## src/rtl/eba_seq_ctrl.sv

```systemverilog
// Byte-serial sequencer driving an external 8-bit adder for one wide add.
// Optional signed-overflow output is enabled by defining EBA_SEQ_OVF_EN.
module eba_seq_ctrl #(
    parameter int NBYTES = 4
) (
    input  logic                  i_clk,
    input  logic                  i_rst_n,
    input  logic                  i_start,
    input  logic [8*NBYTES-1:0]   i_op_a,
    input  logic [8*NBYTES-1:0]   i_op_b,
    input  logic                  i_op_cin,
    output logic                  o_busy,
    output logic                  o_done,
    output logic [8*NBYTES-1:0]   o_sum,
    output logic                  o_cout,
`ifdef EBA_SEQ_OVF_EN
    output logic                  o_ovf,
`endif
    output logic [7:0]            o_add_a,
    output logic [7:0]            o_add_b,
    output logic                  o_add_cin,
    input  logic [7:0]            i_add_s,
    input  logic                  i_add_cout
);

    localparam int IW = $clog2(NBYTES);
    localparam logic [IW-1:0] LAST = IW'(NBYTES - 1);

    typedef enum logic [1:0] {
        IDLE = 2'd0,
        RUN  = 2'd1,
        DONE = 2'd2
    } state_t;

    state_t                  r_state;
    logic [IW-1:0]           r_idx;
    logic                    r_carry;
    logic [NBYTES-1:0][7:0]  r_a;
    logic [NBYTES-1:0][7:0]  r_b;
    logic [NBYTES-1:0][7:0]  r_sum;
    logic                    r_cout;
    logic                    r_busy;
    logic                    r_done;
    logic                    w_run;

    assign w_run     = (r_state == RUN);
    assign o_add_a   = w_run ? r_a[r_idx] : 8'h00;
    assign o_add_b   = w_run ? r_b[r_idx] : 8'h00;
    assign o_add_cin = w_run ? r_carry : 1'b0;
    assign o_sum     = r_sum;
    assign o_cout    = r_cout;
    assign o_busy    = r_busy;
    assign o_done    = r_done;

    always_ff @(posedge i_clk) begin
        if (!i_rst_n) begin
            r_state <= IDLE;
            r_idx   <= '0;
            r_carry <= 1'b0;
            r_a     <= '0;
            r_b     <= '0;
            r_sum   <= '0;
            r_cout  <= 1'b0;
            r_busy  <= 1'b0;
            r_done  <= 1'b0;
        end else begin
            unique case (r_state)
                IDLE: begin
                    if (i_start) begin
                        r_a     <= i_op_a;
                        r_b     <= i_op_b;
                        r_carry <= i_op_cin;
                        r_idx   <= '0;
                        r_busy  <= 1'b1;
                        r_state <= RUN;
                    end
                end
                RUN: begin
                    r_sum[r_idx] <= i_add_s;
                    r_carry      <= i_add_cout;
                    if (r_idx == LAST) begin
                        // idx parks at 0 rather than stepping past the last byte
                        r_idx   <= '0;
                        r_cout  <= i_add_cout;
                        r_done  <= 1'b1;
                        r_state <= DONE;
                    end else begin
                        r_idx <= r_idx + 1'b1;
                    end
                end
                DONE: begin
                    r_done  <= 1'b0;
                    r_busy  <= 1'b0;
                    r_state <= IDLE;
                end
                default: r_state <= IDLE;
            endcase
        end
    end

`ifdef EBA_SEQ_OVF_EN
    logic r_ovf;
    assign o_ovf = r_ovf;

    always_ff @(posedge i_clk) begin
        if (!i_rst_n) begin
            r_ovf <= 1'b0;
        end else if (w_run && r_idx == LAST) begin
            r_ovf <= (r_a[NBYTES-1][7] == r_b[NBYTES-1][7]) &&
                     (i_add_s[7] != r_a[NBYTES-1][7]);
        end
    end
`endif

endmodule

```

## config.mk

```make
export PLATFORM = asap7
export DESIGN_NAME = eba_seq_ctrl
export DESIGN_NICKNAME = d
export VERILOG_FILES = /design/src/rtl/eba_seq_ctrl.sv
export SDC_FILE = /design/constraint.sdc
export NUM_CORES = 1
export LEC_CHECK = 0
export ABC_AREA = 1
export BUFFER_PORTS_ARGS = -buffer_cell BUFx2_ASAP7_75t_R
export CORE_ASPECT_RATIO = 1.25
export CORE_MARGIN = 1
export CORE_UTILIZATION = 50
export CORNER = BC
export CTS_CLUSTER_DIAMETER = 30
export DETAILED_ROUTE_END_ITERATION = 10
export PLACE_DENSITY_LB_ADDON = 0.2
export SLEW_MARGIN = 20
export SYNTH_ARGS = -nofsm -noshare
export SYNTH_HDL_FRONTEND = slang
export SYNTH_SLANG_ARGS = --single-unit
```

## constraint.sdc

```tcl
# times in ps, capacitances in fF
create_clock -name i_clk -period 230 [get_ports i_clk]
set_clock_uncertainty 10 [all_clocks]
set_input_delay 23 -clock i_clk [delete_from_list [all_inputs] [get_ports i_clk]]
set_output_delay 23 -clock i_clk [all_outputs]
set_load 1 [all_outputs]
```

==> results summary, run 1 <==
The total die area is 207 um^2. The slew of the pin with the lowest slew margin is 101 ps. The number of global-route vias before repair is 6,143. Ranked by total cell area, the synthesized netlist is headed by DFFHQNx1_ASAP7_75t_R 40%, AOI21x1_ASAP7_75t_R 20%, AO21x1_ASAP7_75t_R 9.2%.

Global routing used between 20% and 30% of the available M3 tracks. For this run, design rule violations remaining after detail routing come to 0. The average size of a mapped cell is 0.127 um^2.

Setup repair after global routing could not meet its margin everywhere. The final routed wire length divided by cell count is around 1.8 um. The leakage power is about 60 nW. Clock-pin slew was measured on the worst setup and hold paths at 22 ps. The M2 routing resource usage after global routing came out at 21.8%. After the last flow step, the layout net total stands at 965. Counting flops with an async set or reset pin after synthesis yields a share of 0%. The total congestion overflow came out at 0. The post-detailed-routing wire length is 1770 um. The synthesized netlist net count is 680.

For the worst setup path, the data required time is 197 ps. For this design, the slowest cell found on the critical path is DFFHQNx2_ASAP7_75t_R. After legalization and detailed placement, the total HPWL measured ~1200 um. The number of primary I/O pins is around 130.

The repair_antennas step left the layout with diodes totalling 0. The routed layout has between 6,000 and 7,000 vias. The source of the worst register-to-register timing path is r_idx[1]$_SDFFE_PN0P_.

The depth of the worst register-to-register path is 9. The max-capacitance violation count is 0. The final critical delay including setup and external delays came out at 226 ps. The number of hold violations in the final report is 0. The cell count of the worst hold path came out at 5. The count of final max-slew check failures is 0. The synthesized netlist occupies a cell area of 76.7 um^2. The stage delay of the slowest cell on the critical path came out at between 50 and 60 ps.

After layout, the worst path uses 98.4% of the clock period. The reg-to-reg setup timing slack came out at about 20 ps. The layout-stage area growth over the synthesis result came out at 33.2%. The first-pass detailed-route iteration total is 3. Entering global routing, the biggest net connects 44 pins.

Among the stages of the critical path, the cell type that occurs most often is BUFx6f_ASAP7_75t_R. TritonCTS built the clock tree. The routing usage on M4 is 3.38%.

The placer congestion estimate is 0.561. The global-route wire length before repair came out at 2840 um. Data on the critical path arrives at its endpoint at 193 ps. The highest net fanout along the worst path came out at 7. The deepest level of the CTS H-tree came out at 3. Prior to clock tree synthesis, the placed netlist has a worst setup slack of -1.67 ps. The height of the chip is 15.8 um. Setup slack on the critical path of the routed design comes to 3.72 ps. STA classifies the critical path endpoint as an output pin. The worst setup path is of the reg2out kind. The core region area is 149 um^2. The multi-input logic area is 38.2 um^2. The count of fill cells added during filler insertion is 788.

The number of cells after detailed placement came out at between 800 and 900. Counting flops and latches in the post-synthesis netlist gives between 100 and 150. Counting every instance in the synthesized netlist gives roughly 600. The floorplan has 50 rows. In this run, the number of DRC markers left after iteration 0 of detailed routing was 128.

The cell area power density is 14,600 nW/um^2. The all-layer global routing usage came out at approximately a tenth. In this run the most critical hold path is launched from i_op_b[12]. Derived from the worst setup path, the maximum achievable clock frequency is 4420 MHz. The finished layout holds around 1,000 standard cells, fillers aside. The tree is rooted in a BUFx4_ASAP7_75t_R.

The distinct cell type count of the synthesized netlist came out at 25. In this run the critical register-to-register path is captured at o_sum[10]$_SDFFE_PN0P_. Of all cell types, the one taking the most synthesized area is DFFHQNx1_ASAP7_75t_R.

The path with the worst hold slack has its endpoint at r_b[12]$_SDFFE_PN0P_. The worst-skew pair later-pin latency came out at 50 ps. The share of the yosys chip area belonging to registers came out at 39.5%.

The flow ran to the end, and the final reports show no timing, DRC or antenna violations. The fraction of final layout cells with drive strength greater than 1 is 40.1%. The flip-flop and latch area came out at approximately 30 um^2. In this run the worst hold path is classified as in2reg.

Once the floorplan was initialized, standard cells occupied 51.6% of the core. TritonCTS created 9 clock buffers. In this run the most used layer during global routing was M3. The remaining number of nets flagged by the antenna check after routing is 0. The top cell type's share of synthesized area is between 30% and 40%. Headroom to the max-slew limit came out at 68.3%. The detail-routed via count per cell came out at ~6.3. The number of warnings printed during yosys synthesis came out at 1.

The worst setup path is launched from a flip-flop. IR analysis of the VDD net gives a maximum drop of between 0.007 and 0.008 V. Counting every sink on the clock net gives 104. The final-report setup violation count is 0. The buffer depth of the longest clock path is 2. The number of input and output port buffers inserted came out at 128. The dominant register cell in the synthesized netlist is DFFHQNx1_ASAP7_75t_R. The horizontal extent of the die is 13.1 um. The critical path goes through BUFx6f > NOR2x2 > BUFx6f > AOI22x1 > AOI21x1 > BUFx3.
[logic make-up after synthesis]
group / synth area share [%]
DFF: 39.5
buffers and inverters: 10.7
and+or+nand+nor: 11.7
AOI/OAI and AO/OA: 38.1
[metrics by stage]
stage / setup TNS (ps) / hold slack (ps) / total power [mW] / instance area, um^2 / util, %
floorplan: 0 / 15.6 / 0.974 / 76.7 / -
global placement: 0 / 26.2 / 1.04 / 86.9 / 58.4
detailed placement: -6.40 / 26.2 / 1.04 / 86.9 / 58.4
CTS: -1.25 / 0.0160 / 1.48 / 101 / 67.9
global route: -39.4 / 0.102 / 1.53 / 102 / 68.7
finish: 0 / 0.996 / 1.49 / 102 / 68.7
[layout by cell type (no fill, tap or decap), types with 2 or more instances in the layout]
cell type,n
AO21x1_ASAP7_75t_R,81
NAND2x2_ASAP7_75t_R,4
BUFx2_ASAP7_75t_R,283
BUFx3_ASAP7_75t_R,24
OAI21x1_ASAP7_75t_R,34
BUFx6f_ASAP7_75t_R,14
NOR2x1_ASAP7_75t_R,5
BUFx12_ASAP7_75t_R,2
BUFx4_ASAP7_75t_R,9
AOI22x1_ASAP7_75t_R,16
DFFHQNx1_ASAP7_75t_R,100
OA21x2_ASAP7_75t_R,2
NAND2x1_ASAP7_75t_R,76
AOI21x1_ASAP7_75t_R,134
INVx1_ASAP7_75t_R,89
NOR2x2_ASAP7_75t_R,4
DFFHQNx2_ASAP7_75t_R,4
INVx3_ASAP7_75t_R,3
[how the worst max path moves through the flow]
stage / start / end / cells after the start
after floorplan: r_idx[0]$_SDFFE_PN0P_ / o_add_a[0] / 6
after global placement: r_idx[0]$_SDFFE_PN0P_ / o_sum[11]$_SDFFE_PN0P_ / 4
after detailed placement: r_idx[0]$_SDFFE_PN0P_ / o_sum[9]$_SDFFE_PN0P_ / 4
after CTS: r_idx[1]$_SDFFE_PN0P_ / o_add_a[1] / 7
after global routing: r_idx[1]$_SDFFE_PN0P_ / o_add_b[3] / 7
final: r_idx[0]$_SDFFE_PN0P_ / o_add_b[6] / 6
[cells in the mapped netlist (2+ instances only)]
cell type and number:
OA21x2_ASAP7_75t_R 2, NOR2x2_ASAP7_75t_R 4, AOI21x1_ASAP7_75t_R 134, BUFx2_ASAP7_75t_R 26
DFFHQNx1_ASAP7_75t_R 104, OAI21x1_ASAP7_75t_R 34, BUFx3_ASAP7_75t_R 13, NAND2x2_ASAP7_75t_R 4
NOR2x1_ASAP7_75t_R 5, INVx1_ASAP7_75t_R 89, NAND2x1_ASAP7_75t_R 76, AOI22x1_ASAP7_75t_R 16
AO21x1_ASAP7_75t_R 81, BUFx6f_ASAP7_75t_R 4
[per-layer routing]
metal | up-vias | wire (um)
M3 | 315 | 926
M1 | 2528 | -
M7 | - | 0
M6 | 0 | 0
M2 | 3291 | 613
M4 | 73 | 161
M5 | 0 | 70
[registers in the layout, summed over array words and instances (netlist names)]
name,flops
o_sum,32
r_a,32
r_b,32
r_idx,2
r_state,2
o_busy,1
o_cout,1
o_done,1
r_carry,1
[what timing repair did]
| action | CTS | global route |
|---|---|---|
| resized for setup | 5 | 15 |
| gates cloned | 0 | 1 |
| hold buffers | 153 | 7 |
| setup endpoints to repair | 25 | 16 |
| setup buffers | 9 | 3 |
| endpoints found under the hold margin | 98 | 7 |
| pin swaps | 2 | 27 |
[final cells by class]
cell class | instances | area share, %
clock buffer | 14 | 1.57
clock inverter | 2 | 0.143
inverter | 93 | 4.13
multi-input combinational | 361 | 37.4
sequential | 104 | 29.7
tap | 100 | 2.85
timing repair buffer | 319 | 24.2
[power breakdown]
group	internal [mW]	total, mW	leakage (nW)	switching, mW
clock	0.174	0.400	1.37	0.226
sequential	0.724	0.749	17.1	0.0249
combinational	0.161	0.345	42.0	0.184
total	1.06	1.49	60.5	0.435
[worst max-delay path: cells and delay by family (launching register included)]
family                 cells  cell delay [ps]
buffers and inverters      3               50
flip-flops                 1               57
AO/OA/AOI/OAI              2               21
AND/OR/NAND/NOR            1               11
No activity file was read; power rests on OpenSTA's default activity.
==> inputs of run 2 (changes only) <==
clock period = 240 ps   (was 230 ps; I/O delays follow)
==> run 2 against run 1 <==
Sequential cell count did not move. Sequential share of layout area hardly changed. Via count decreased by 1.0%. Worst hold slack better by 0.35 ps. Cell area decreased by 0.16%. Core utilization is 0.11 points lower. Critical path depth down 1. Worst setup slack worse by 1.2 ps. Clock-buffer cell count unchanged. Cell count is 1.0% lower. Global-route usage down 0.25 points.
==> results summary, run 2 (same netlist as run 1, synthesis figures left out) <==
The pin count of the biggest net entering global routing came out at 42. The final routed wire length divided by cell count came out at around 1.8 um. The first-pass detailed-route iteration total came out at 4.

The M3 wirelength from detailed routing is 889 um. By startpoint and endpoint, the worst setup path is classified as reg2out. The cell count of the worst hold path came out at 5. The sum of routed wire segments on M2 is 622 um. The worst register-to-register path ends at o_sum[5]$_SDFFE_PN0P_.

The number of vias in the routed layout came out at around 6,000. The count of nets left with antenna violations once routing finished came out at 0. TritonCTS built the clock tree.

STA classifies the critical path endpoint as an output pin. Summed over all layers, the routed wires come to 1740 um. The die covers 207 um^2. The stage delay of the slowest cell on the critical path came out at 52 ps. The antenna diode count came out at 0. For hold timing, the worst endpoint is r_b[27]$_SDFFE_PN0P_. The length of routed M4 wiring is 146 um. The count of final max-slew check failures is 0. The total congestion overflow came out at 0. Clock tree synthesis inserted a total of 9 buffers.

In this run the clock root is driven by a BUFx4_ASAP7_75t_R. The number of input and output port buffers inserted came out at about 130. In this run the most critical hold path is launched from i_op_b[27]. The filler cells instantiated in the layout total between 700 and 800.

The fraction of the cycle the final worst path needs is just under 100%. Among cell families on the critical path, the largest total delay comes from flip-flops. The clock edge transition at the registers on the reported setup and hold paths is 24 ps.

In this run the number of H-tree levels came out at 3. The final critical delay including setup and external delays came out at 238 ps. The fraction of final layout cells with drive strength greater than 1 is 39.4%. The type of element launching the critical path is a flip-flop.

Measured against its own limit, the worst slew margin works out to 68.4%. The worst register-to-register path has a setup slack of 36 ps. The layout-stage area growth over the synthesis result came out at 33.0%.

The global-route wire length before repair came out at 2770 um. For this run, design rule violations remaining after detail routing come to 0. The placer congestion estimate came out at 0.567. The final-report setup violation count is 0. The library cells used most frequently in the layout, excluding fill and tap cells, are 284 x BUFx2_ASAP7_75t_R, 134 x AOI21x1_ASAP7_75t_R, 101 x DFFHQNx1_ASAP7_75t_R, 88 x INVx1_ASAP7_75t_R, 81 x AO21x1_ASAP7_75t_R. The buffer depth of the longest clock path is 2. The highest net fanout along the worst path came out at 17. The pre-CTS setup slack is 32.8 ps. The cell area power density is 15,700 nW/um^2. The detail-routed via count per cell is 6.25.

The arrival time at the worst endpoint is ~200 ps. The violation count after the first detailed-routing iteration is 125. The final setup TNS is 0 ps. The horizontal extent of the die came out at 13.1 um. The final-stage net count is roughly 960.

The starting density of the core came out at 51.6%. The signal on the critical path passes through BUFx3 > AND2x6 > AOI22x1 > AOI21x1 > BUFx2. The peak ir drop on the vdd network came out at 0.0109 V. Detailed placement finished with a half-perimeter wire length of 1170 um. The height of the chip came out at 15.8 um. The uppermost metal layer occupied by signal nets is M5. After layout, the worst setup slack is 2.48 ps. Static timing analysis puts the maximum clock frequency at 4210 MHz. The slew of the pin with the lowest slew margin is 101 ps.

The core region area is 149 um^2. On the critical path, the stage with the largest delay is an instance of DFFHQNx2_ASAP7_75t_R. The class of the tightest hold or removal check is in2reg.

Data on the critical path is required at its endpoint by 206 ps. The number of placement rows came out at 50. In this run the critical register-to-register path is launched from r_idx[0]$_SDFFE_PN0P_. The number of global-route vias before repair came out at 6,074.

The CTS sink count came out at 104. The library cell used most frequently in the layout, excluding fill and tap cells, is BUFx2_ASAP7_75t_R. The leakage power is between 60 and 70 nW. The number of primary I/O pins came out at roughly 130. The run finished with clean final reports. The max-capacitance violation count is 0. The worst register-to-register path has a depth of 6.

In the global route stage, overall resource usage came out at roughly a tenth. The number of hold violations in the final report came out at 0. The worst-skew pair later-pin latency is 50 ps.

The combined buffer and inverter count along the critical path is 2.
==> run 2: changes by cell type in the layout (fill, tap and decap cells not counted), moves of 2 or more <==
cell	before	now
BUFx12_ASAP7_75t_R	2	0
BUFx6f_ASAP7_75t_R	14	7
BUFx3_ASAP7_75t_R	24	18
BUFx24_ASAP7_75t_R	0	4
==> run 2: what timing repair did <==
| item | 4_1_cts | 5_1_grt |
|---|---|---|
| hold endpoints to repair | 99 | 5 |
| setup buffers | 7 | 2 |
| endpoints found under the setup margin | 17 | 14 |
| resized for setup | 6 | 1 |
| pin swaps | 1 | 1 |
| hold buffers | 151 | 5 |
==> run 2: worst max-delay path by stage <==
stage	startpoint	to	slack [ps]	depth (start not counted)
after floorplan	r_idx[0]$_SDFFE_PN0P_	o_add_a[0]	55	6
after global placement	r_idx[1]$_SDFFE_PN0P_	o_sum[11]$_SDFFE_PN0P_	38	5
after detailed placement	r_idx[1]$_SDFFE_PN0P_	o_sum[11]$_SDFFE_PN0P_	33	5
after CTS	r_idx[0]$_SDFFE_PN0P_	o_add_a[5]	2	5
after global routing	r_idx[0]$_SDFFE_PN0P_	o_add_a[0]	-4	5
final	r_idx[0]$_SDFFE_PN0P_	o_add_a[1]	2	5
==> run 2: layer usage <==
layer  GRT usage, %  vias to the layer above
M1                -                     2508
M6                0                        0
M5             3.88                        0
M3             22.4                      314
M2             21.1                     3247
M7                0                        -
M4             3.18                       76
==> run 2: worst min-delay path, cell delays in order <==
cell                 delay [ps]
BUFx2_ASAP7_75t_R            11
BUFx2_ASAP7_75t_R            12
BUFx2_ASAP7_75t_R            13
NAND2x1_ASAP7_75t_R           9
AOI21x1_ASAP7_75t_R           7
==> run 2: through the flow <==
| stage | cells | cell area (um^2) | total power, mW | hold slack, ps | util [%] |
|---|---|---|---|---|---|
| after CTS | 976 | 101 | 1.60 | 0.0635 | 68.2 |
| final | 983 | 102 | 1.60 | 1.35 | 68.6 |
| after global routing | 983 | 102 | 1.64 | 0.269 | 68.6 |
| after global placement | 802 | 86.4 | 0.995 | 26.1 | 58.1 |
| after detailed placement | 802 | 86.4 | 0.998 | 26.4 | 58.1 |
| after floorplan | 603 | 76.7 | 0.934 | 16.6 | - |
==> run 2: cell type report <==
class | instances | area, um^2 | share of cell area, %
multi-input combinational | 361 | 38.2 | 37.5
sequential | 104 | 30.4 | 29.8
timing repair buffer | 309 | 23.3 | 22.8
inverter | 93 | 4.23 | 4.15
tap | 100 | 2.92 | 2.86
clock buffer | 14 | 2.78 | 2.73
clock inverter | 2 | 0.175 | 0.172
==> run 2: power by group <==
part / total [mW] / internal, mW / switching [mW]
clock: 0.561 / 0.327 / 0.234
sequential: 0.717 / 0.694 / 0.0236
combinational: 0.322 / 0.148 / 0.174
